Note: the PDK is modified. The flow below ran on IHP SG13G2 with a modified .lib file, in which the cells' delays, pin capacitances and power were randomly rescaled. The results are therefore not those of the original IHP SG13G2. The other PDK files (.lef, .gds, wire RC) are unchanged.

--- src/rtl/mini_src_pkg.sv ---
// Shared definitions for the Mini SRC control sequencer.
//   - opcode constants recognised by the sequencer (ld, ldi, st)
//   - BusDataSelect source codes and the ALU add operation code
//   - the sequencer state enum and the packed control-word struct
//   - helpers: per-state control decode, retire-state test, opcode check
package mini_src_pkg;

  localparam logic [4:0] OP_LD  = 5'b00000;
  localparam logic [4:0] OP_LDI = 5'b00001;
  localparam logic [4:0] OP_ST  = 5'b00010;

  localparam logic [4:0] BUS_GPR = 5'b00000;
  localparam logic [4:0] BUS_ZLO = 5'b10011;
  localparam logic [4:0] BUS_PC  = 5'b10100;
  localparam logic [4:0] BUS_MDR = 5'b10101;

  localparam logic [3:0] ALU_NOP = 4'b0000;
  localparam logic [3:0] ALU_ADD = 4'b0011;

  // Width of the RAM wait counter; covers MEM_WAIT up to 15.
  localparam int unsigned MEM_WAIT_W = 4;

  typedef enum logic [4:0] {
    S_IDLE    = 5'd0,
    S_F0      = 5'd1,
    S_F1      = 5'd2,
    S_F2      = 5'd3,
    S_F3      = 5'd4,
    S_DEC     = 5'd5,
    S_E3      = 5'd6,
    S_E4      = 5'd7,
    S_LDI_E5  = 5'd8,
    S_LD_E5   = 5'd9,
    S_LD_E6   = 5'd10,
    S_LD_E7   = 5'd11,
    S_LD_E8   = 5'd12,
    S_ST_E5   = 5'd13,
    S_ST_E6   = 5'd14,
    S_ST_E7   = 5'd15,
    S_ILLEGAL = 5'd16
  } seq_state_t;

  typedef struct packed {
    logic       inc_pc;
    logic       e_mar;
    logic       e_mdr;
    logic       mdr_read;
    logic       e_ir;
    logic       e_y;
    logic       e_z;
    logic       gra;
    logic       grb;
    logic       ba_out;
    logic       e_rin;
    logic       e_rout;
    logic       imm_sel;
    logic       ram_read;
    logic       ram_write;
    logic       illegal;
    logic       busy;
    logic [3:0] alu_op;
    logic [4:0] bus_sel;
  } ctrl_t;

  localparam ctrl_t CTRL_NONE = '0;

  // Control word that is presented while the sequencer sits in a given state.
  function automatic ctrl_t state_ctrl(input seq_state_t st);
    ctrl_t c;
    c         = CTRL_NONE;
    c.busy    = (st != S_IDLE);
    c.alu_op  = ALU_NOP;
    c.bus_sel = BUS_GPR;
    case (st)
      S_F0: begin
        c.bus_sel = BUS_PC;
        c.e_mar   = 1'b1;
        c.inc_pc  = 1'b1;
      end
      S_F1, S_LD_E6: c.ram_read = 1'b1;
      S_F2, S_LD_E7: begin
        c.mdr_read = 1'b1;
        c.e_mdr    = 1'b1;
      end
      S_F3: begin
        c.bus_sel = BUS_MDR;
        c.e_ir    = 1'b1;
      end
      S_E3: begin
        c.grb     = 1'b1;
        c.ba_out  = 1'b1;
        c.bus_sel = BUS_GPR;
        c.e_y     = 1'b1;
      end
      S_E4: begin
        c.imm_sel = 1'b1;
        c.alu_op  = ALU_ADD;
        c.e_z     = 1'b1;
      end
      S_LDI_E5: begin
        c.bus_sel = BUS_ZLO;
        c.gra     = 1'b1;
        c.e_rin   = 1'b1;
      end
      S_LD_E5, S_ST_E5: begin
        c.bus_sel = BUS_ZLO;
        c.e_mar   = 1'b1;
      end
      S_LD_E8: begin
        c.bus_sel = BUS_MDR;
        c.gra     = 1'b1;
        c.e_rin   = 1'b1;
      end
      S_ST_E6: begin
        c.gra     = 1'b1;
        c.e_rout  = 1'b1;
        c.bus_sel = BUS_GPR;
      end
      // Store data stays on the bus during the single write cycle.
      S_ST_E7: begin
        c.gra       = 1'b1;
        c.e_rout    = 1'b1;
        c.bus_sel   = BUS_GPR;
        c.ram_write = 1'b1;
      end
      S_ILLEGAL: c.illegal = 1'b1;
      default:   c.busy    = c.busy;
    endcase
    return c;
  endfunction

  // Final execute state of an instruction; the retire counter steps when entered.
  function automatic logic is_retire_state(input seq_state_t st);
    return (st == S_LDI_E5) || (st == S_LD_E8) || (st == S_ST_E7);
  endfunction

  function automatic logic op_supported(input logic [4:0] op);
    return (op == OP_LD) || (op == OP_LDI) || (op == OP_ST);
  endfunction

endpackage

--- src/rtl/mem_wait_timer.sv ---
// RAM wait timer for the ldst sequencer.
// Loaded with WAIT-1 on the cycle before a RAM read phase starts, then counts
// down once per cycle of that phase; 'expired' marks the last read cycle.
// Ports:
//   clock   in  system clock
//   clear   in  synchronous active-high reset
//   load    in  reload the counter with WAIT-1
//   count   in  decrement while non-zero
//   expired out counter has reached zero
module mem_wait_timer
  import mini_src_pkg::*;
#(
  parameter int unsigned WAIT = 1
) (
  input  logic clock,
  input  logic clear,
  input  logic load,
  input  logic count,
  output logic expired
);

  logic [MEM_WAIT_W-1:0] count_r;

  // Count-down register; holds at zero once expired.
  always_ff @(posedge clock) begin
    if (clear) begin
      count_r <= {MEM_WAIT_W{1'b0}};
    end else if (load) begin
      count_r <= MEM_WAIT_W'(WAIT - 1);
    end else if (count && (count_r != {MEM_WAIT_W{1'b0}})) begin
      count_r <= count_r - {{(MEM_WAIT_W-1){1'b0}}, 1'b1};
    end else begin
      count_r <= count_r;
    end
  end

  assign expired = (count_r == {MEM_WAIT_W{1'b0}});

endmodule

--- src/rtl/ldst_sequencer.sv ---
// Mini SRC control sequencer: drives every datapath strobe for instruction
// fetch and for ld / ldi / st execution, and counts retired instructions.
// Outputs are registered Moore outputs: the control word for the next state
// is registered together with the state, so strobes line up with the state.
// Ports:
//   clock, clear          clock and synchronous active-high reset
//   run                   level; fetch/execute continuously while high
//   step                  (LDST_SEQ_SINGLE_STEP_EN only) one instruction per pulse
//   ir_op                 IR[31:27]
//   incPC .. imm_sel      datapath register strobes and select controls
//   ram_read, ram_write   RAM strobes
//   ALU_op, BusDataSelect ALU operation and bus source code
//   busy, illegal         status; illegal pulses on an unsupported opcode
//   retired               wrapping count of completed ld/ldi/st
// Configuration macro: LDST_SEQ_SINGLE_STEP_EN adds the step port; after each
// retire or illegal the sequencer idles until step is seen high.
module ldst_sequencer
  import mini_src_pkg::*;
#(
  parameter int unsigned MEM_WAIT  = 1,
  parameter int unsigned CNT_W     = 16,
  parameter int unsigned BUS_SEL_W = 5,
  parameter int unsigned ALU_OP_W  = 4
) (
  input  logic                 clock,
  input  logic                 clear,
  input  logic                 run,
`ifdef LDST_SEQ_SINGLE_STEP_EN
  input  logic                 step,
`endif
  input  logic [4:0]           ir_op,
  output logic                 incPC,
  output logic                 e_MAR,
  output logic                 e_MDR,
  output logic                 MDR_read,
  output logic                 e_IR,
  output logic                 e_Y,
  output logic                 e_Z,
  output logic                 Gra,
  output logic                 Grb,
  output logic                 BAout,
  output logic                 e_Rin,
  output logic                 e_Rout,
  output logic                 imm_sel,
  output logic                 ram_read,
  output logic                 ram_write,
  output logic [ALU_OP_W-1:0]  ALU_op,
  output logic [BUS_SEL_W-1:0] BusDataSelect,
  output logic                 busy,
  output logic                 illegal,
  output logic [CNT_W-1:0]     retired
);

  seq_state_t       state_r;
  seq_state_t       state_next_s;
  seq_state_t       after_retire_s;
  logic [4:0]       op_r;
  ctrl_t            ctrl_r;
  logic [CNT_W-1:0] retired_r;
  logic             start_s;
  logic             timer_load_s;
  logic             timer_count_s;
  logic             timer_expired_s;

  // Reload the wait timer on the cycle before each RAM read phase.
  assign timer_load_s  = (state_r == S_F0) || (state_r == S_LD_E5);
  assign timer_count_s = (state_r == S_F1) || (state_r == S_LD_E6);

  mem_wait_timer #(
    .WAIT (MEM_WAIT)
  ) u_mem_wait_timer (
    .clock   (clock),
    .clear   (clear),
    .load    (timer_load_s),
    .count   (timer_count_s),
    .expired (timer_expired_s)
  );

`ifdef LDST_SEQ_SINGLE_STEP_EN
  logic step_wait_r;

  // Set after each retire/illegal; released by a step pulse seen in S_IDLE.
  always_ff @(posedge clock) begin
    if (clear) begin
      step_wait_r <= 1'b0;
    end else if (is_retire_state(state_r) || (state_r == S_ILLEGAL)) begin
      step_wait_r <= 1'b1;
    end else if ((state_r == S_IDLE) && step) begin
      step_wait_r <= 1'b0;
    end else begin
      step_wait_r <= step_wait_r;
    end
  end

  // Start condition from idle: step while waiting, otherwise run.
  always_comb begin
    start_s        = 1'b0;
    after_retire_s = S_IDLE;
    if (step_wait_r) begin
      start_s = step;
    end else begin
      start_s = run;
    end
  end
`else
  // Start condition from idle and the state that follows a retire.
  always_comb begin
    start_s        = run;
    after_retire_s = S_IDLE;
    if (run) begin
      after_retire_s = S_F0;
    end else begin
      after_retire_s = S_IDLE;
    end
  end
`endif

  // Next-state decode.
  always_comb begin
    state_next_s = state_r;
    case (state_r)
      S_IDLE: begin
        if (start_s) begin
          state_next_s = S_F0;
        end else begin
          state_next_s = S_IDLE;
        end
      end
      S_F0: state_next_s = S_F1;
      S_F1: begin
        if (timer_expired_s) begin
          state_next_s = S_F2;
        end else begin
          state_next_s = S_F1;
        end
      end
      S_F2: state_next_s = S_F3;
      S_F3: state_next_s = S_DEC;
      S_DEC: begin
        if (op_supported(ir_op)) begin
          state_next_s = S_E3;
        end else begin
          state_next_s = S_ILLEGAL;
        end
      end
      S_E3: state_next_s = S_E4;
      // Opcode was latched in DEC so the branch does not depend on ir_op later.
      S_E4: begin
        case (op_r)
          OP_LDI:  state_next_s = S_LDI_E5;
          OP_LD:   state_next_s = S_LD_E5;
          OP_ST:   state_next_s = S_ST_E5;
          default: state_next_s = S_ILLEGAL;
        endcase
      end
      S_LD_E5: state_next_s = S_LD_E6;
      S_LD_E6: begin
        if (timer_expired_s) begin
          state_next_s = S_LD_E7;
        end else begin
          state_next_s = S_LD_E6;
        end
      end
      S_LD_E7: state_next_s = S_LD_E8;
      S_ST_E5: state_next_s = S_ST_E6;
      S_ST_E6: state_next_s = S_ST_E7;
      S_LDI_E5, S_LD_E8, S_ST_E7: state_next_s = after_retire_s;
      S_ILLEGAL: state_next_s = S_IDLE;
      default:   state_next_s = S_IDLE;
    endcase
  end

  // State, latched opcode, registered control word and retire counter.
  always_ff @(posedge clock) begin
    if (clear) begin
      state_r   <= S_IDLE;
      op_r      <= 5'b00000;
      ctrl_r    <= CTRL_NONE;
      retired_r <= {CNT_W{1'b0}};
    end else begin
      state_r <= state_next_s;
      ctrl_r  <= state_ctrl(state_next_s);
      if (state_r == S_DEC) begin
        op_r <= ir_op;
      end else begin
        op_r <= op_r;
      end
      // Counts up as the final execute state is entered; wraps naturally.
      if (is_retire_state(state_next_s)) begin
        retired_r <= retired_r + {{(CNT_W-1){1'b0}}, 1'b1};
      end else begin
        retired_r <= retired_r;
      end
    end
  end

  assign incPC         = ctrl_r.inc_pc;
  assign e_MAR         = ctrl_r.e_mar;
  assign e_MDR         = ctrl_r.e_mdr;
  assign MDR_read      = ctrl_r.mdr_read;
  assign e_IR          = ctrl_r.e_ir;
  assign e_Y           = ctrl_r.e_y;
  assign e_Z           = ctrl_r.e_z;
  assign Gra           = ctrl_r.gra;
  assign Grb           = ctrl_r.grb;
  assign BAout         = ctrl_r.ba_out;
  assign e_Rin         = ctrl_r.e_rin;
  assign e_Rout        = ctrl_r.e_rout;
  assign imm_sel       = ctrl_r.imm_sel;
  assign ram_read      = ctrl_r.ram_read;
  assign ram_write     = ctrl_r.ram_write;
  assign ALU_op        = ALU_OP_W'(ctrl_r.alu_op);
  assign BusDataSelect = BUS_SEL_W'(ctrl_r.bus_sel);
  assign busy          = ctrl_r.busy;
  assign illegal       = ctrl_r.illegal;
  assign retired       = retired_r;

endmodule

--- config.mk ---
export PLATFORM = ihp-sg13g2
export DESIGN_NAME = ldst_sequencer
export DESIGN_NICKNAME = d
export VERILOG_FILES = /design/src/rtl/mini_src_pkg.sv /design/src/rtl/mem_wait_timer.sv /design/src/rtl/ldst_sequencer.sv
export SDC_FILE = /design/constraint.sdc
export NUM_CORES = 1
export LEC_CHECK = 0
export BUFFER_PORTS_ARGS = -buffer_cell sg13g2_buf_1
export CORE_MARGIN = 20
export CORE_UTILIZATION = 40
export CTS_CLUSTER_DIAMETER = 120
export DETAILED_ROUTE_END_ITERATION = 16
export LIB_FILES = /design/modified/sg13g2_stdcell_typ_1p20V_25C.lib
export MAX_ROUTING_LAYER = Metal4
export PLACE_DENSITY = 0.6
export SLEW_MARGIN = 30
export SYNTH_ARGS = -nofsm -noshare
export SYNTH_HDL_FRONTEND = slang
export SYNTH_HIERARCHICAL = 1
export SYNTH_SLANG_ARGS = --single-unit
export TNS_END_PERCENT = 10
--- constraint.sdc ---
create_clock -name clock -period 1.6 [get_ports clock]
set_clock_uncertainty 0.1 [all_clocks]
set_input_delay 0.32 -clock clock [delete_from_list [all_inputs] [get_ports clock]]
set_output_delay 0.32 -clock clock [all_outputs]
set_load 0.02 [all_outputs]
--- ihp-sg13g2_excerpts/config.mk ---
# Some lines of ihp-sg13g2/config.mk
# The design's config.mk overrides what is set with ?=.
export DONT_USE_CELLS += \
sg13g2_lgcp_1 \
sg13g2_sighold \
sg13g2_slgcp_1 \
sg13g2_dfrbp_2
export IO_PLACER_V ?= Metal2
export IO_PLACER_H ?= Metal3
export CORE_MARGIN ?= 17.5
export PLACE_DENSITY ?= 0.65
export MIN_ROUTING_LAYER    ?= Metal2
export MAX_ROUTING_LAYER    ?= Metal5
--- ihp-sg13g2_excerpts/tech.lef ---
# Some lines of ihp-sg13g2/lef/sg13g2_tech.lef
LAYER Metal1
  TYPE ROUTING ;
  DIRECTION HORIZONTAL ;
  PITCH 0.42 ;
  WIDTH 0.16 ;
END Metal1
LAYER Metal2
  TYPE ROUTING ;
  DIRECTION VERTICAL ;
  PITCH 0.48 ;
  WIDTH 0.20 ;
END Metal2
LAYER Metal3
  TYPE ROUTING ;
  DIRECTION HORIZONTAL ;
  PITCH 0.42 ;
  WIDTH 0.20 ;
END Metal3
LAYER Metal4
  TYPE ROUTING ;
  DIRECTION VERTICAL ;
  PITCH 0.48 ;
  WIDTH 0.20 ;
END Metal4
LAYER Metal5
  TYPE ROUTING ;
  DIRECTION HORIZONTAL ;
  PITCH 0.42 ;
  WIDTH 0.20 ;
END Metal5
# Some lines of ihp-sg13g2/lef/sg13g2_stdcell.lef
SITE CoreSite
  CLASS CORE ;
  SIZE 0.48 BY 3.78 ;
END CoreSite
--- ihp-sg13g2_excerpts/setRC.tcl ---
# Some lines of ihp-sg13g2/setRC.tcl
# kohm/um and pF/um, for estimates until the routed wires are extracted.
set_layer_rc -layer Metal2 -resistance 2.53519E-03 -capacitance 1.69121E-04
set_layer_rc -layer Metal3 -resistance 1.54329E-03 -capacitance 1.82832E-04
set_layer_rc -layer Metal4 -resistance 6.31424E-04 -capacitance 1.66454E-04
set_layer_rc -layer Metal5 -resistance 6.84051E-04 -capacitance 8.57431E-05
set_wire_rc -signal -resistance 2.07259E-03 -capacitance 1.73072E-04
set_wire_rc -clock -resistance 2.48603E-03 -capacitance 1.44812E-04
--- ihp-sg13g2_excerpts/modified/cells.lib ---
/* Modified .lib (not the original IHP SG13G2 values) */
/* An excerpt, not the whole library; the values are the modified ones that the flow read. It holds,
   for a selection of cell families, the type with the most instances after synthesis (run 1). It
   also covers part of the worst setup path after synthesis (run 1). Some of that path's arcs have
   their delay table, with only the index points near the path's slews and loads. Of an arc's
   conditions, only those that set its delay on the path are kept. The other tables are samples, cut
   to their first index points. Other cells, attributes and tables are omitted. */
/* /design/modified/sg13g2_stdcell_typ_1p20V_25C.lib (modified) */
library (sg13g2_stdcell_typ_1p20V_25C) {
  delay_model : table_lookup;
  capacitive_load_unit (1,pf);
  leakage_power_unit : "1pW";
  time_unit : "1ns";
  voltage_unit : "1V";
  nom_voltage : 1.2;
  power_lut_template (POWER_7x7ds1) {
    variable_1 : input_transition_time;
    variable_2 : total_output_net_capacitance;
  }
  lu_table_template (TIMING_DELAY_7x7ds1) {
    variable_1 : input_net_transition;
    variable_2 : total_output_net_capacitance;
  }
  power_lut_template (passive_POWER_7x1ds1) {
    variable_1 : input_transition_time;
  }
  cell (sg13g2_a21oi_1) {
    area : 9.072;
    cell_leakage_power : 50.3699;
    pin (Y) {
      direction : "output";
      function : "!((A1*A2)+B1)";
      timing () {
        related_pin : "A1";
        timing_sense : negative_unate;
        timing_type : combinational;
        cell_rise (TIMING_DELAY_7x7ds1) {
          index_1 ("0.0186, 0.0966");
          index_2 ("0.001, 0.0234");
          values ( \
            "0.0318989, 0.121518", \
            "0.0494005, 0.14359" \
          );
        }
      }
      internal_power () {
        related_pin : "B1";
        rise_power (POWER_7x7ds1) {
          index_1 ("0.0186, 0.0966, 0.174");
          index_2 ("0.001, 0.0234, 0.039");
          values ( \
            "0.00308669, 0.00370255, 0.00364574", \
            "0.00300488, 0.00336001, 0.00342612", \
            "0.00321684, 0.00325465, 0.00333655" \
          );
        }
      }
    }
    pin (A1) {
      direction : "input";
      capacitance : 0.00274267;
    }
    pin (A2) {
      direction : "input";
      capacitance : 0.00277504;
    }
    pin (B1) {
      direction : "input";
      capacitance : 0.00261924;
    }
  }
  cell (sg13g2_and4_1) {
    area : 14.5152;
    cell_leakage_power : 92.6645;
    pin (X) {
      direction : "output";
      function : "(A*B*C*D)";
      timing () {
        related_pin : "C";
        timing_sense : positive_unate;
        timing_type : combinational;
        cell_rise (TIMING_DELAY_7x7ds1) {
          index_1 ("0.0186, 0.0966, 0.174, 0.3294");
          index_2 ("0.001, 0.0234, 0.039");
          values ( \
            "0.154672, 0.249537, 0.300974", \
            "0.186943, 0.282137, 0.333938", \
            "0.21154, 0.308043, 0.359983", \
            "0.250265, 0.350369, 0.402712" \
          );
        }
      }
    }
    pin (A) {
      direction : "input";
      capacitance : 0.00227498;
    }
    pin (B) {
      direction : "input";
      capacitance : 0.00239596;
    }
    pin (C) {
      direction : "input";
      capacitance : 0.00239154;
    }
    pin (D) {
      direction : "input";
      capacitance : 0.00239918;
    }
  }
  cell (sg13g2_buf_1) {
    area : 7.2576;
    cell_leakage_power : 49.6426;
    pin (X) {
      direction : "output";
      function : "A";
      timing () {
        related_pin : "A";
        timing_sense : positive_unate;
        timing_type : combinational;
        cell_rise (TIMING_DELAY_7x7ds1) {
          index_1 ("0.0186, 0.0966");
          index_2 ("0.001, 0.0234, 0.039");
          values ( \
            "0.0377727, 0.0876394, 0.120757", \
            "0.0630605, 0.113413, 0.146585" \
          );
        }
      }
    }
    pin (A) {
      direction : "input";
      capacitance : 0.002535;
    }
  }
  cell (sg13g2_dfrbpq_1) {
    area : 48.9888;
    cell_leakage_power : 387.992;
    pin (Q) {
      direction : "output";
      function : "IQ";
      timing () {
        related_pin : "CLK";
        timing_sense : non_unate;
        timing_type : rising_edge;
        cell_rise (TIMING_DELAY_7x7ds1) {
          index_1 ("0.0186, 0.0966");
          index_2 ("0.0234, 0.039");
          values ( \
            "0.172814, 0.2066", \
            "0.202568, 0.236445" \
          );
        }
      }
    }
    pin (CLK) {
      direction : "input";
      capacitance : 0.00210496;
      internal_power () {
        rise_power (passive_POWER_7x1ds1) {
          index_1 ("0.0186, 0.0966, 0.174");
          values ( \
            "0.0121515, 0.0117266, 0.0117556" \
          );
        }
      }
    }
    pin (D) {
      direction : "input";
      capacitance : 0.00107891;
    }
    pin (RESET_B) {
      direction : "input";
      capacitance : 0.00386586;
    }
    ff (IQ,IQN) {
      clear : "RESET_B'";
      clocked_on : "CLK";
      next_state : "D";
    }
  }
  cell (sg13g2_inv_1) {
    area : 5.4432;
    cell_leakage_power : 32.1316;
    pin (Y) {
      direction : "output";
      function : "!(A)";
      timing () {
        related_pin : "A";
        timing_sense : negative_unate;
        timing_type : combinational;
        cell_rise (TIMING_DELAY_7x7ds1) {
          index_1 ("0.0186, 0.0966");
          index_2 ("0.001, 0.0234, 0.039");
          values ( \
            "0.0242663, 0.100178, 0.151202", \
            "0.0470034, 0.150307, 0.203364" \
          );
        }
      }
    }
    pin (A) {
      direction : "input";
      capacitance : 0.00249468;
    }
  }
  cell (sg13g2_mux2_1) {
    area : 18.144;
    cell_leakage_power : 115.779;
    pin (X) {
      direction : "output";
      function : "(!S*A0)+(S*A1)";
      timing () {
        related_pin : "S";
        timing_sense : negative_unate;
        timing_type : combinational;
        when : "(A0 * !A1)";
        cell_fall (TIMING_DELAY_7x7ds1) {
          index_1 ("0.0186, 0.0966");
          index_2 ("0.001, 0.0234");
          values ( \
            "0.133063, 0.196497", \
            "0.165112, 0.228477" \
          );
        }
      }
    }
    pin (A0) {
      direction : "input";
      capacitance : 0.00205761;
    }
    pin (A1) {
      direction : "input";
      capacitance : 0.00213461;
    }
    pin (S) {
      direction : "input";
      capacitance : 0.00373723;
    }
  }
  cell (sg13g2_nand2_1) {
    area : 7.2576;
    cell_leakage_power : 39.8103;
    pin (Y) {
      direction : "output";
      function : "!(A*B)";
      timing () {
        related_pin : "B";
        timing_sense : negative_unate;
        timing_type : combinational;
        cell_fall (TIMING_DELAY_7x7ds1) {
          index_1 ("0.0186, 0.0966, 0.174");
          index_2 ("0.001, 0.0234");
          values ( \
            "0.0276981, 0.101258", \
            "0.0471586, 0.130397", \
            "0.0584372, 0.155124" \
          );
        }
      }
      internal_power () {
        related_pin : "B";
        rise_power (POWER_7x7ds1) {
          index_1 ("0.0186, 0.0966, 0.174");
          index_2 ("0.001, 0.0234");
          values ( \
            "0.00180306, 0.00193944", \
            "0.00166205, 0.00181361", \
            "0.00176959, 0.00175661" \
          );
        }
      }
    }
    pin (A) {
      direction : "input";
      capacitance : 0.00219331;
    }
    pin (B) {
      direction : "input";
      capacitance : 0.00226337;
    }
  }
  cell (sg13g2_nor2_1) {
    area : 7.2576;
    cell_leakage_power : 61.3634;
    pin (Y) {
      direction : "output";
      function : "!(A+B)";
    }
    pin (A) {
      direction : "input";
      capacitance : 0.00294946;
    }
    pin (B) {
      direction : "input";
      capacitance : 0.00283149;
    }
  }
  cell (sg13g2_nor2_2) {
    area : 10.8864;
    pin (Y) {
      direction : "output";
      function : "!(A+B)";
      timing () {
        related_pin : "B";
        timing_sense : negative_unate;
        timing_type : combinational;
        cell_rise (TIMING_DELAY_7x7ds1) {
          index_1 ("0.0966, 0.174");
          index_2 ("0.001, 0.0234");
          values ( \
            "0.0521007, 0.134574", \
            "0.0627675, 0.163229" \
          );
        }
      }
    }
    pin (A) {
      direction : "input";
      capacitance : 0.00562922;
    }
    pin (B) {
      direction : "input";
      capacitance : 0.00543619;
    }
  }
  cell (sg13g2_o21ai_1) {
    area : 9.072;
    cell_leakage_power : 111.443;
    pin (Y) {
      direction : "output";
      function : "!((A1+A2)*B1)";
      timing () {
        related_pin : "A1";
        timing_sense : negative_unate;
        timing_type : combinational;
        cell_rise (TIMING_DELAY_7x7ds1) {
          index_1 ("0.0186, 0.0966");
          index_2 ("0.001, 0.0234");
          values ( \
            "0.0541416, 0.181138", \
            "0.0772321, 0.207386" \
          );
        }
      }
    }
    pin (A1) {
      direction : "input";
      capacitance : 0.00276467;
    }
    pin (A2) {
      direction : "input";
      capacitance : 0.00273929;
    }
    pin (B1) {
      direction : "input";
      capacitance : 0.0026319;
    }
  }
  cell (sg13g2_or3_1) {
    area : 12.7008;
    cell_leakage_power : 54.8653;
    pin (X) {
      direction : "output";
      function : "(A+B+C)";
      timing () {
        related_pin : "A";
        timing_sense : positive_unate;
        timing_type : combinational;
        cell_rise (TIMING_DELAY_7x7ds1) {
          index_1 ("0.0186, 0.0966, 0.174");
          index_2 ("0.001, 0.0234");
          values ( \
            "0.0671387, 0.137485", \
            "0.10966, 0.180416", \
            "0.138569, 0.210461" \
          );
        }
      }
    }
    pin (A) {
      direction : "input";
      capacitance : 0.00212727;
    }
    pin (B) {
      direction : "input";
      capacitance : 0.00207266;
    }
    pin (C) {
      direction : "input";
      capacitance : 0.00197053;
    }
  }
  cell (sg13g2_tiehi) {
    area : 7.2576;
    cell_leakage_power : 45.2916;
    pin (L_HI) {
      direction : "output";
      function : "1";
    }
  }
  cell (sg13g2_xor2_1) {
    area : 14.5152;
    cell_leakage_power : 146.005;
    pin (X) {
      direction : "output";
      function : "(A^B)";
      timing () {
        related_pin : "A";
        timing_sense : non_unate;
        timing_type : combinational;
        cell_rise (TIMING_DELAY_7x7ds1) {
          index_1 ("0.0186, 0.0966, 0.174");
          index_2 ("0.001, 0.0234, 0.039");
          values ( \
            "0.0546154, 0.17732, 0.261361", \
            "0.0812258, 0.208103, 0.292417", \
            "0.0975105, 0.234016, 0.319036" \
          );
        }
      }
    }
    pin (A) {
      direction : "input";
      capacitance : 0.00626234;
    }
    pin (B) {
      direction : "input";
      capacitance : 0.00559781;
    }
  }
}
The following results are with the modified .lib, not the original.
After elaboration in Yosys (flattened, before gate mapping)
Index checks and enable logic that the tools add are counted.

cells by class
  reductions and logical operators = 23
  $mul = 0
  eq/ne operators = 34
  div/mod/pow operators = 0
  bitwise operators = 0
  order comparisons = 0
  muxes and demuxes = 21
  add/subtract/negate cells = 2
  shifts and indexed selects = 0

operators with widths
  cell                   count
  $eq 5x4->1 const B     16
  $pmux 5 s13            1
  $eq 5x3->1 const B     7
  $eq 5x2->1 const B     6
  $pmux 5 s3             2
  $eq 5x1->1 const B     4
  $add 16x1->16 const B  1
  $logic_not 5->1        3
  $mux 1                 14
  $reduce_or 2->1        6
  $reduce_or 4->1        2
  $logic_or 1x1->1       6
  $mux 2                 3
  $reduce_or 3->1        2
  $eq 5x5->1 const B     1
  $mux 5                 1
  $reduce_bool 5->1      1
  $logic_not 4->1        1
  $reduce_bool 4->1      1
  $sub 4x1->4 const B    1
  $logic_and 1x1->1      1

word-level totals
  bits in writable memories = 0
  logic and storage cells = 102
  input port bits = 8
  bits in read-only memories = 0
  memories = 0
  bits in registers = 55
  output and inout port bits = 42
  latch bits = 0

Longest topological paths before layout
Gate-level depths: netlist (run 1).

  word-level depth = 8
  gate-level depth with buffers = 10

Cells and area by module
The synthesis (run 1) kept the hierarchy.

modules (own cells, without submodules)
  module          times used  cells an instance  area an instance (um2)
  ldst_sequencer  1           233                3862.7
  mem_wait_timer  1           19                 355.6

Least setup slack after synthesis (run 1)
OpenSTA, ideal clock, no wires.

  path type = register to register
  start = register retired_r[2] (netlist: retired[2])
  end = register retired_r[12] (netlist: retired[12])
  arrival = 981 ps
  stages on the path, launching flop included = 7
  path buffers = 0
  setup slack = 425 ps
  period minus slack after synthesis = 1175 ps
  data required time = 1406 ps
  library setup time = 94 ps
  cells stage by stage = dfrbpq_1 and4_1 nand4_1 nor2_2 nand2_1 nor3_2 mux2_1

between the ends
  longest elaborated chain between the ends = 1

ends and longest elaborated chain
  element                 RTL line               text
  from (decl)             ldst_sequencer.sv:59   logic [CNT_W-1:0] retired_r;
  from (signal assigned)  ldst_sequencer.sv:179  retired_r <= {CNT_W{1'b0}};
  from (signal assigned)  ldst_sequencer.sv:190  retired_r <= retired_r + {{(CNT_W-1){1'b0}}, 1'b1};
  from (signal assigned)  ldst_sequencer.sv:192  retired_r <= retired_r;
  $add 16x1->16           ldst_sequencer.sv:190

No other way between the ends.
A chain may end at the register's enable or synchronous reset.

Final worst setup path (run 1)
  start = register state_r[0]
  end = register retired_r[7] (netlist: retired[7])

between the ends
  longest elaborated chain between the ends = 6
  elaborated cells between the ends (all ways) = 23

ends and longest elaborated chain
  element                                        RTL line               text
  from (decl)                                    ldst_sequencer.sv:54   seq_state_t state_r;
  from (signal assigned)                         ldst_sequencer.sv:181  state_r <= state_next_s;
  $eq 5x4->1 or $logic_not 5->1 (tied branches)  ldst_sequencer.sv:121  case (state_r)
  $reduce_or 4->1 (no source line)               --
  $pmux 5 s13 (*)                                ldst_sequencer.sv:121
  $eq 5x4->1                                     mini_src_pkg.sv:134    return (st == S_LDI_E5) || (st == S_LD_E8) || (st == S_ST_E7);
  $logic_or 1x1->1                               mini_src_pkg.sv:134
  $logic_or 1x1->1 (*)                           mini_src_pkg.sv:134

Mark *: on every way between the ends. The rest lies on a longest branch, timed or not.

The excerpt's cells in the synthesized netlist (run 1)
instances and area
  library cell      count  area (um2)
  dfrbpq_1          46     2253.5
  a21oi_1           28     254.0
  nand2_1           26     188.7
  o21ai_1           20     181.4
  nor2_1            15     108.9
  or3_1             14     177.8
  buf_1             14     101.6
  inv_1             11     59.9
  and4_1            5      72.6
  xor2_1            3      43.5
  tiehi             2      14.5
  mux2_1            1      18.1
  nor2_2            1      10.9
  other types (20)  66     732.9
  all cells         252    4218.3

Slew, load and delay along the worst setup path after synthesis (run 1)
OpenSTA, ideal clock, no wires.

launch
  path type = register to register
  clock arrival at the launching flip-flop = 0.0000 ns

arcs
  library cell  pins      edge in and out  slew at the input (ns)  load (pF)  arc delay (ns)  output arrival (ns)
  dfrbpq_1      CLK -> Q  rise -> rise     0.0000                  0.0320     0.1844          0.1844
  and4_1        C -> X    rise -> rise     0.1074                  0.0071     0.2162          0.4006
  nand4_1       D -> Y    rise -> fall     0.0636                  0.0143     0.1619          0.5625
  nor2_2        B -> Y    fall -> rise     0.1548                  0.0095     0.0964          0.6589
  nand2_1       B -> Y    rise -> fall     0.0801                  0.0101     0.0759          0.7348
  nor3_2        B -> Y    fall -> rise     0.0664                  0.0038     0.0932          0.8280
  mux2_1        S -> X    rise -> fall     0.0656                  0.0011     0.1526          0.9806

at the end point
  arrival = 0.9806 ns
  data required time = 1.4056 ns
  setup slack = 0.4250 ns

The following results are with the modified .lib, not the original.
==> results of run 1 <==
sequential cells by signal (all words and copies together), names as in the netlist:
name / flops
ram_read: 1
busy: 1
u_mem_wait_timer/count_r: 4
e_Rin: 1
op_r: 5
incPC: 1
Gra: 1
e_Y: 1
e_Rout: 1
BusDataSelect: 4
e_IR: 1
retired: 16
ALU_op: 1
e_MAR: 1
e_MDR: 1
state_r: 5
ram_write: 1
cells by family after synthesis:
group | Yosys count | share of synthesized area, %
mux | 1 | 0.4301
other cells | 3 | 0.5161
compound gates | 54 | 12.04
simple gates | 115 | 26.93
buf+inv | 30 | 5.635
flops | 46 | 53.42
xor+xnor | 3 | 1.032
cell type report:
class / instances / share of cell area, %
flip-flops and latches: 46 / 45.16
multi-input cells: 173 / 34.18
repair buffers: 65 / 9.491
tie cells: 49 / 7.127
clock buffers: 9 / 2.618
inverters: 11 / 1.200
clock inverters: 2 / 0.2182
layer usage:
metal   up-vias  global-route usage [%]  wire (um)
Metal2      830                   13.14       3900
Metal1     1071                       -          -
Metal5        -                       -          0
Metal3       37                   8.039       3245
Metal4        0                 0.09289        165
metrics by stage:
step | instances | instance area, um2 | utilization, % | hold slack [ps] | worst slack, ps
floorplan | 298 | 4552 | - | 108.5 | 425.0
global placement | 344 | 4848 | 48.25 | 123.7 | 284.9
detailed placement | 344 | 4848 | 48.25 | 125.1 | 274.7
CTS | 355 | 4990 | 49.66 | 132.1 | 262.8
global route | 355 | 4990 | 49.66 | 149.3 | 161.4
finish | 355 | 4990 | 49.66 | 127.5 | 262.7
cell usage in the layout (no fill, tap or decap), drive strengths merged:
cell    synthesis  layout
a21oi          28      28
a221oi          2       2
a22oi           4       4
and2            5       5
and3            1       1
and4            5       5
buf            19      74
dfrbpq         46      46
inv            11      13
mux2            1       1
nand2          26      26
nand2b          4       4
nand3           5       5
nand4           5       5
nor2           16      16
nor2b           7       7
nor3           14      14
nor4            8       8
o21ai          20      20
or2             3       3
or3            14      14
or4             2       2
tiehi           2      46
tielo           1       3
xor2            3       3
worst paths after layout:
kind                     end       start
hold / removal       op_r[1]     op_r[1]
hold reg to reg      op_r[1]     op_r[1]
setup reg to reg  retired[7]  state_r[0]
setup / recovery  retired[7]  state_r[0]
where the power goes:
part / switching, mW / internal [mW]
Sequential: 0.0111 / 1.76
Combinational: 0.103 / 0.0548
Clock: 0.216 / 0.186
critical path, cell delays in order, from the launching register on:
cell,delay (ps)
sg13g2_dfrbpq_1,170
sg13g2_buf_1,110
sg13g2_and2_1,130
sg13g2_and4_1,200
sg13g2_a221oi_1,50
sg13g2_a22oi_1,150
sg13g2_buf_1,150
sg13g2_buf_1,90
sg13g2_o21ai_1,50
sg13g2_a21oi_1,40
==> Implementation_results.wiki, run 1 <==
{| class="wikitable"
! Metric !! Value
|-
| Floorplan row count || 26
|-
| Via count of the routed design || slightly below 2k
|-
| Post CTS Setup Buffer Count || 0
|-
| Leakage || roughly 250 nW
|-
| WL per Instance || about 20 um
|-
| Time the worst path needs with I/O delays and setup || ~1300 ps
|-
| Tightest Hold Check Type || reg2reg
|-
| Leading area contributor after synthesis || sg13g2_dfrbpq_1
|-
| Relative max-transition margin || 86.74%
|-
| Post-route clock period utilization || between 80% and 90%
|-
| Drt first-iter violations || 85
|-
| First-pass GRT wire length || ~12000 um
|-
| Maximum net fanout on the critical path || 8
|-
| Number of clock sinks seen by CTS || 46
|-
| Path depth of the worst reg2reg path || 9
|-
| Measured slew at the worst slew-check pin || 332.5 ps
|-
| Clock Root Buffer || sg13g2_buf_4
|-
| Endpoint class of the critical path || flip-flop
|-
| Area of combinational cells with multiple inputs || 1706 um2
|-
| Die Footprint || 20360 um2
|-
| TritonCTS clock tree || built
|-
| Final count of hold timing violations || 0
|-
| Cell types occupying the most area after synthesis || sg13g2_dfrbpq_1 (53%), sg13g2_a21oi_1 (6.0%), sg13g2_nand2_1 (4.5%), sg13g2_o21ai_1 (4.3%), sg13g2_or3_1 (4.2%)
|-
| Most common cell in the synthesized netlist || sg13g2_dfrbpq_1
|-
| Sequential cell area fraction in the yosys report || around 53%
|-
| Pins over their fanout limit || 0
|-
| Max-slew violation count || 0
|-
| Number of max-cap violations || 0
|-
| # port buffers || 46
|-
| Critical Path Start Type || flip-flop
|-
| Synthesis Warnings || 4
|-
| Global placer's final weighted congestion || a little over 0.6
|-
| Number of buffers created by CTS || 9
|-
| Final setup fails || 0
|-
| Antenna diode count || 0
|-
| Netlist cell types || 33
|-
| Initial standard-cell utilization of the core || a little over two fifths
|-
| Setup Crit Path Kind || reg2reg
|-
| Ratio of routed vias to standard cells || between 5 and 6
|-
| Number of cells on the worst hold path || 2
|-
| I/O pin count || 50
|-
| Setup slack on the worst flop-to-flop path || roughly 260 ps
|-
| Register Area || between 2000 and 2500 um2
|-
| Resized Gates After CTS || 0
|-
| X dimension of the die || roughly 140 um
|-
| Fmax achieved || ~750 MHz
|-
| Top FF cell, synth || sg13g2_dfrbpq_1
|-
| Clock network latency to the later pin of the worst-skew pair || between 150 and 200 ps
|-
| Setup tns final || 0 ps
|-
| Tapcells || 0
|-
| Nets || 363
|-
| Critical path data required time || approximately 1600 ps
|-
| Number of remaining DRC errors || 0
|-
| Total number of H-tree levels || 3
|-
| Initial antenna violation count || 0
|-
| Number of flip-flops and latches in the synthesized netlist || 46
|-
| Die Ht || roughly 140 um
|-
| Share of final-layout standard cells stronger than drive strength 1 || slightly above 5%
|-
| Unrepaired setup endpoints after global routing || false
|-
| Buffers from clock root to sink, at most || 2
|-
| Layout overhead on the synthesized area || 18.28%
|-
| Power, Total || between 2 and 2.5 mW
|-
| Outcome || complete, no violations
|-
| Clock Pin Slew Worst Setup and Hold Paths || approximately 30 ps
|-
| Worst IR Drop VDD || just under 0.005 V
|-
| First-pass iteration count of the detailed router || 4
|-
| Quantity of hold-fixing buffers added after cts || 0
|-
| Mean cell area of the mapped netlist || ~17 um2
|-
| Total detailed-routing wirelength || approximately 7300 um
|-
| Number of instances in the synthesized netlist || ~250
|-
| Core area || approximately 10000 um2
|-
| Arrival @ worst endpoint || roughly 1300 ps
|-
| Aggregate global-route resource usage || 7.182%
|-
| Pwr/cell area || between 400 and 500 nW/um2
|-
| Ranking of synthesized cells by instance count || sg13g2_dfrbpq_1 (46), sg13g2_a21oi_1 (28), sg13g2_nand2_1 (26)
|-
| Total of fill cells in the finished design || 611
|-
| Via count of the first global-routing pass || approximately 2.0k
|-
| Pin count of the biggest net entering global routing || 9
|-
| Number of nets with antenna violations after detailed routing || 0
|-
| HPWL after detailed placement || approximately 6000 um
|-
| GR Overflow Total || 0
|-
| Area share of the largest cell type after synthesis || a little over half
|-
| Post-Synthesis Cell Area || between 4000 and 5000 um2
|}
(Power assumes the default switching activity.)
==> run 2, diff against run 1 <==
Settings changed: ABC_AREA from default to 1, PLACE_DENSITY 0.6 to 0.62.
Clock period 1.6 ns to 1.1 ns, I/O delays scaled along.
The following results are with the modified .lib, not the original.
==> Implementation_results.wiki, run 2 <==
{| class="wikitable"
! Metric !! Value
|-
| Outcome || complete, but fails checks
|-
| Violated checks || setup timing
|-
| Layout overhead on the synthesized area || 21.87%
|-
| Endpoint class of the critical path || flip-flop
|-
| Critical Path Start Type || flip-flop
|-
| Cell types occupying the most area after synthesis || sg13g2_dfrbpq_1 (50%), sg13g2_nand2_1 (6.0%), sg13g2_nand2_2 (4.6%), sg13g2_nand4_1 (4.3%), sg13g2_a21oi_1 (4.2%)
|-
| Clock Pin Slew Worst Setup and Hold Paths || roughly 30 ps
|-
| Floorplan row count || 27
|-
| Global placer's final weighted congestion || roughly 0.63
|-
| Critical path data required time || 1080 ps
|-
| Number of nets with antenna violations after detailed routing || 0
|-
| Post-Synthesis Cell Area || about 4500 um2
|-
| Arrival @ worst endpoint || 1090 ps
|-
| First-pass GRT wire length || around 12000 um
|-
| Via count of the routed design || 2036
|-
| Fmax achieved || 901.9 MHz
|-
| I/O pin count || 50
|-
| Quantity of hold-fixing buffers added after cts || 0
|-
| Pins over their fanout limit || 0
|-
| Area share of the largest cell type after synthesis || 50.02%
|-
| Unrepaired setup endpoints after global routing || true
|-
| WL per Instance || 18.56 um
|-
| # port buffers || between 40 and 50
|-
| Sequential cell area fraction in the yosys report || 50.02%
|-
| Number of max-cap violations || 0
|-
| Top FF cell, synth || sg13g2_dfrbpq_1
|-
| Setup Crit Path Kind || reg2reg
|-
| Number of buffers created by CTS || 9
|-
| Total of fill cells in the finished design || between 600 and 700
|-
| Leading area contributor after synthesis || sg13g2_dfrbpq_1
|-
| Ranking of synthesized cells by instance count || sg13g2_dfrbpq_1 (46), sg13g2_nand2_1 (37), sg13g2_inv_1 (24)
|-
| Clock network latency to the later pin of the worst-skew pair || about 170 ps
|-
| Initial antenna violation count || 0
|-
| Pwr/cell area || ~700 nW/um2
|-
| Initial standard-cell utilization of the core || a little over two fifths
|-
| Pin count of the biggest net entering global routing || 9
|-
| Number of clock sinks seen by CTS || 46
|-
| Final count of hold timing violations || 0
|-
| TritonCTS clock tree || built
|-
| Maximum net fanout on the critical path || 7
|-
| Synthesis Warnings || 4
|-
| Relative max-transition margin || 93.71%
|-
| Number of flip-flops and latches in the synthesized netlist || between 40 and 50
|-
| Netlist cell types || 30
|-
| Tightest Hold Check Type || in2reg
|-
| Most frequent cells in the layout || sg13g2_buf_1 (84), sg13g2_tiehi (46), sg13g2_dfrbpq_1 (41)
|-
| Leakage || roughly 260 nW
|-
| Tapcells || 0
|-
| Via count of the first global-routing pass || 2106
|-
| Buffers from clock root to sink, at most || 2
|-
| Number of instances in the synthesized netlist || just under 300
|-
| Ratio of routed vias to standard cells || slightly below 5
|-
| Number of flip-flops under the largest register name || 16
|-
| Drt first-iter violations || 97
|-
| Most common cell after layout, fill and taps aside || sg13g2_buf_1
|-
| Total detailed-routing wirelength || around 7700 um
|-
| Mean cell area of the mapped netlist || approximately 16 um2
|-
| Final setup fails || 9
|-
| Setup tns final || -40.82 ps
|-
| HPWL after detailed placement || slightly above 6000 um
|-
| Time the worst path needs with I/O delays and setup || roughly 1100 ps
|-
| Nets || ~420
|-
| Number of remaining DRC errors || 0
|-
| Worst IR Drop VDD || approximately 0.015 V
|-
| Total number of H-tree levels || 3
|-
| Worst setup slack after layout || -8.782 ps
|-
| Most common cell in the synthesized netlist || sg13g2_dfrbpq_1
|-
| Max-slew violation count || 0
|-
| Die Footprint || between 20000 and 25000 um2
|-
| Measured slew at the worst slew-check pin || 157.7 ps
|-
| Aggregate global-route resource usage || approximately 7.1%
|-
| Antenna diode count || 0
|-
| Die Ht || between 100 and 150 um
|-
| X dimension of the die || approximately 150 um
|-
| Worst slack on hold paths || ~86 ps
|-
| First-pass iteration count of the detailed router || 4
|-
| Core area || approximately 11000 um2
|-
| Post-route clock period utilization || 100.8%
|-
| Share of final-layout standard cells stronger than drive strength 1 || 17.55%
|-
| Clock Root Buffer || sg13g2_buf_4
|-
| GR Overflow Total || 0
|}
run 2: cell count changes in the layout (fill, tap and decap cells not counted), sizes merged, moves of 7 or more:
cell / previous run / this run
nand4: 5 / 18
nand3: 5 / 18
o21ai: 20 / 6
nor3: 14 / 6
or3: 14 / 0
nor4: 8 / 1
nor2: 16 / 25
buf: 74 / 97
xnor2: 0 / 10
nand2: 26 / 56
inv: 13 / 35
run 2: critical path, stage by stage (launching register included):
cell	delay, ps
sg13g2_dfrbpq_2	160
sg13g2_nand2_2	50
sg13g2_inv_4	30
sg13g2_nand3_1	110
sg13g2_nor2_2	130
sg13g2_nor2_2	60
sg13g2_nand2_2	30
sg13g2_nor2_2	30
sg13g2_nand2_2	40
sg13g2_nand3_1	100
sg13g2_buf_2	110
sg13g2_nand2_1	30
sg13g2_a21oi_1	30
run 2: metal layers:
layer | global-route usage (%) | share of wire, % | vias to the layer above | wire [um]
Metal5 | - | 0 | - | 0
Metal4 | 0 | 1.3 | 0 | 104
Metal2 | 13.32 | 55 | 839 | 4243
Metal1 | - | - | 1174 | -
Metal3 | 7.872 | 44 | 23 | 3374
run 2: stage by stage:
stage | cells | setup WS [ps] | total power [mW] | area, um2 | util, %
5_1_grt | 416 | -87.03 | 3.926 | 5490 | 50.94
3_3_place_gp | 402 | 11.88 | 3.188 | 5298 | 49.16
4_1_cts | 414 | 2.455 | 3.797 | 5456 | 50.62
6_report | 416 | -8.782 | 3.772 | 5490 | 50.94
2_1_floorplan | 336 | 35.72 | 3.061 | 4839 | -
3_5_place_dp | 402 | -32.57 | 3.194 | 5298 | 49.16
run 2: cell families after synthesis:
logic type             count (synthesis)  synth area share [%]
AO/OA/AOI/OAI                         39                 9.303
XOR/XNOR                              15                 4.833
buffers and inverters                 52                 8.055
flip-flops                            46                 50.02
other                                  3                0.4833
AND/OR/NAND/NOR                      135                 27.31
run 2: timing repair:
| action | in CTS | in global routing |
|---|---|---|
| resized for setup | 4 | 7 |
| pin swaps | 2 | 5 |
| endpoints found under the setup margin | 16 | 19 |
| gates cloned | 0 | 0 |
| setup buffers | 1 | 2 |
run 2: path summary, 6_finish.rpt:
path | startpoint | to | slack, ps | cells after the start
min reg2reg | u_mem_wait_timer/count_r[3] | u_mem_wait_timer/count_r[3] | 120 | 2
max | state_r[1] | retired[0] | -9 | 12
max reg2reg | state_r[1] | retired[0] | -9 | 12
min | ir_op[4] | op_r[4] | 90 | 3
run 2: cell type report:
type	instances	area (um2)	area share, %
Timing Repair Buffer	88	645.9	11.76
Multi-Input combinational cell	189	1880	34.24
Clock inverter	2	10.89	0.1983
Tie cell	49	355.6	6.477
Sequential cell	46	2263	41.21
Clock buffer	9	130.6	2.379
Inverter	33	205.0	3.734
run 2: report_power, final:
group / internal, mW / switching, mW / total (mW)
combinational: 0.184 / 0.296 / 0.480
clock: 0.270 / 0.318 / 0.588
sequential: 2.67 / 0.0345 / 2.70
total: 3.12 / 0.648 / 3.77
==> run 3, diff against run 2 <==
==> constraint.sdc (replaced) <==
create_clock -name clock -period 1.1 [get_ports clock]
set_clock_uncertainty 0.1 [all_clocks]
set_input_delay 0.165 -clock clock [delete_from_list [all_inputs] [get_ports clock]]
set_output_delay 0.165 -clock clock [all_outputs]
set_load 0.02 [all_outputs]
The following results are with the modified .lib, not the original.
==> Implementation_results.wiki, run 3 (synthesis results as in run 2) <==
{| class="wikitable"
! Metric !! Value
|-
| Outcome || complete, no violations
|-
| Final count of hold timing violations || 0
|-
| Critical Path Start Type || flip-flop
|-
| X dimension of the die || ~150 um
|-
| Number of nets with antenna violations after detailed routing || 0
|-
| Arrival @ worst endpoint || approximately 1100 ps
|-
| GR Overflow Total || 0
|-
| Via count of the first global-routing pass || 2187
|-
| Longest individual stage delay on the worst path || 150 ps
|-
| Routed length on Metal4 || just over 60 um
|-
| Worst slack on hold paths || ~35 ps
|-
| Global placer's final weighted congestion || approximately 0.62
|-
| Fmax achieved || around 900 MHz
|-
| Die Ht || 146.1 um
|-
| Buffers from clock root to sink, at most || 2
|-
| Core area || between 10000 and 15000 um2
|-
| Total Metal3 wirelength after detailed routing || roughly 3400 um
|-
| Via count of the routed design || just over 2k
|-
| Tightest Hold Check Type || in2reg
|-
| Number of clock sinks seen by CTS || 46
|-
| Relative max-transition margin || between 90 and 100%
|-
| WP buf/inv || 4
|-
| Most frequent cells in the layout || sg13g2_buf_1 (83), sg13g2_tiehi (46), sg13g2_dfrbpq_1 (41)
|-
| Pwr/cell area || about 700 nW/um2
|-
| Register Area || 2263 um2
|-
| Time the worst path needs with I/O delays and setup || about 1100 ps
|-
| Pins over their fanout limit || 0
|-
| Floorplan row count || 27
|-
| Initial antenna violation count || 0
|-
| Area of combinational cells with multiple inputs || 1905 um2
|-
| Leakage || about 260 nW
|-
| Critical-path cell list || inv_2 -> nand3_1 -> inv_1 -> nand2_2 -> nand2_2 -> a21oi_2 -> nand3_1 -> inv_1 -> nand2_2 -> nand3_1 -> buf_4 -> nand2_1 -> a21oi_1
|-
| Maximum net fanout on the critical path || 6
|-
| Clock network latency to the later pin of the worst-skew pair || roughly 170 ps
|-
| Total of fill cells in the finished design || approximately 660
|-
| Post-route clock period utilization || around 99%
|-
| Number of remaining DRC errors || 0
|-
| Worst setup slack after layout || 14.16 ps
|-
| Critical path data required time || between 1000 and 1500 ps
|-
| Pin count of the biggest net entering global routing || 9
|-
| I/O pin count || 50
|-
| Nets || around 430
|-
| Unrepaired setup endpoints after global routing || true
|-
| Cell at the slowest stage of the critical path || sg13g2_dfrbpq_2
|-
| # port buffers || 46
|-
| HPWL after detailed placement || roughly 6400 um
|-
| Post-Place Setup Slack || -8.718 ps
|-
| Antenna diode count || 0
|-
| Aggregate global-route resource usage || between 7 and 8%
|-
| Clock Pin Slew Worst Setup and Hold Paths || 30 ps
|-
| Number of flip-flops under the largest register name || 16
|-
| Initial standard-cell utilization of the core || between 40% and 50%
|-
| First-pass GRT wire length || ~13000 um
|-
| Endpoint class of the critical path || flip-flop
|-
| Max-slew violation count || 0
|-
| Share of the core filled with cells || about half
|-
| Measured slew at the worst slew-check pin || just under 200 ps
|-
| First-pass iteration count of the detailed router || 4
|-
| Number of buffers created by CTS || 9
|-
| Worst IR Drop VDD || about 0.0067 V
|-
| Largest delay contributor family on the critical path || simple AND/OR/NAND/NOR gates
|-
| Setup Crit Path Kind || reg2reg
|-
| WL per Instance || about 19 um
|-
| Total detailed-routing wirelength || 8002 um
|-
| Clock Root Buffer || sg13g2_buf_4
|-
| Final setup fails || 0
|-
| Die Footprint || roughly 21000 um2
|-
| Share of final-layout standard cells stronger than drive strength 1 || approximately 19%
|-
| Ratio of routed vias to standard cells || ~4.9
|-
| Number of max-cap violations || 0
|-
| TritonCTS clock tree || built
|-
| Drt first-iter violations || between 40 and 50
|-
| Tapcells || 0
|-
| Metal2 wire length || 4522 um
|-
| Most common cell after layout, fill and taps aside || sg13g2_buf_1
|-
| Total number of H-tree levels || 3
|-
| Layout overhead on the synthesized area || 23.00%
|}
==> run 3: cell types whose count changed in the layout (fill, tap and decap cells not counted), moves of 2 or more <==
cell and delta:
sg13g2_nand2_1 -4, sg13g2_a21oi_1 -2, sg13g2_nand2_2 +4, sg13g2_a21oi_2 +2
sg13g2_buf_4 +2
==> run 3: layout make-up <==
class,instances,area share [%]
Sequential cell,46,40.83
Clock inverter,2,0.1965
Timing Repair Buffer,90,12.21
Clock buffer,9,2.358
Multi-Input combinational cell,189,34.38
Inverter,33,3.602
Tie cell,49,6.418
==> run 3: per-stage QoR <==
| stage | instance area [um2] | cells | power, mW | TNS (ps) |
|---|---|---|---|---|
| 2_1_floorplan | 4839 | 336 | 3.061 | 0 |
| 3_3_place_gp | 5309 | 402 | 3.199 | -3.665 |
| 3_5_place_dp | 5309 | 402 | 3.205 | -77.53 |
| 4_1_cts | 5467 | 414 | 3.811 | -0.3632 |
| 5_1_grt | 5541 | 418 | 3.947 | -1164 |
| 6_report | 5541 | 418 | 3.781 | 0 |
==> run 3: final timing paths <==
check	from	end	slack [ps]	cells past startpoint
worst min register to register	u_mem_wait_timer/count_r[3]	u_mem_wait_timer/count_r[3]	120	2
worst max register to register	state_r[4]	retired[4]	10	13
worst min-delay path	ir_op[4]	op_r[4]	30	3
worst max-delay path	state_r[4]	retired[4]	10	13
==> run 3: power by group <==
| part | switching, mW | internal (mW) | total [mW] |
|---|---|---|---|
| sequential | 0.0326 | 2.67 | 2.70 |
| clock | 0.322 | 0.270 | 0.593 |
| combinational | 0.302 | 0.185 | 0.487 |
| total | 0.657 | 3.12 | 3.78 |
==> run 3: metal layers <==
metal	share of wire, %	track usage [%]
Metal2	57	13.77
Metal5	0	-
Metal4	0.77	0
Metal3	43	8.396
==> run 3: timing repair <==
item | CTS | global route
pin swaps | 2 | 7
setup buffers | 1 | 4
hold buffers | 0 | 0
endpoints found under the setup margin | 16 | 20
gates resized for setup | 4 | 14
==> run 3: tightest hold or removal path: stages <==
cell and delay (ps):
sg13g2_buf_1 50, sg13g2_inv_1 30, sg13g2_a21oi_1 30
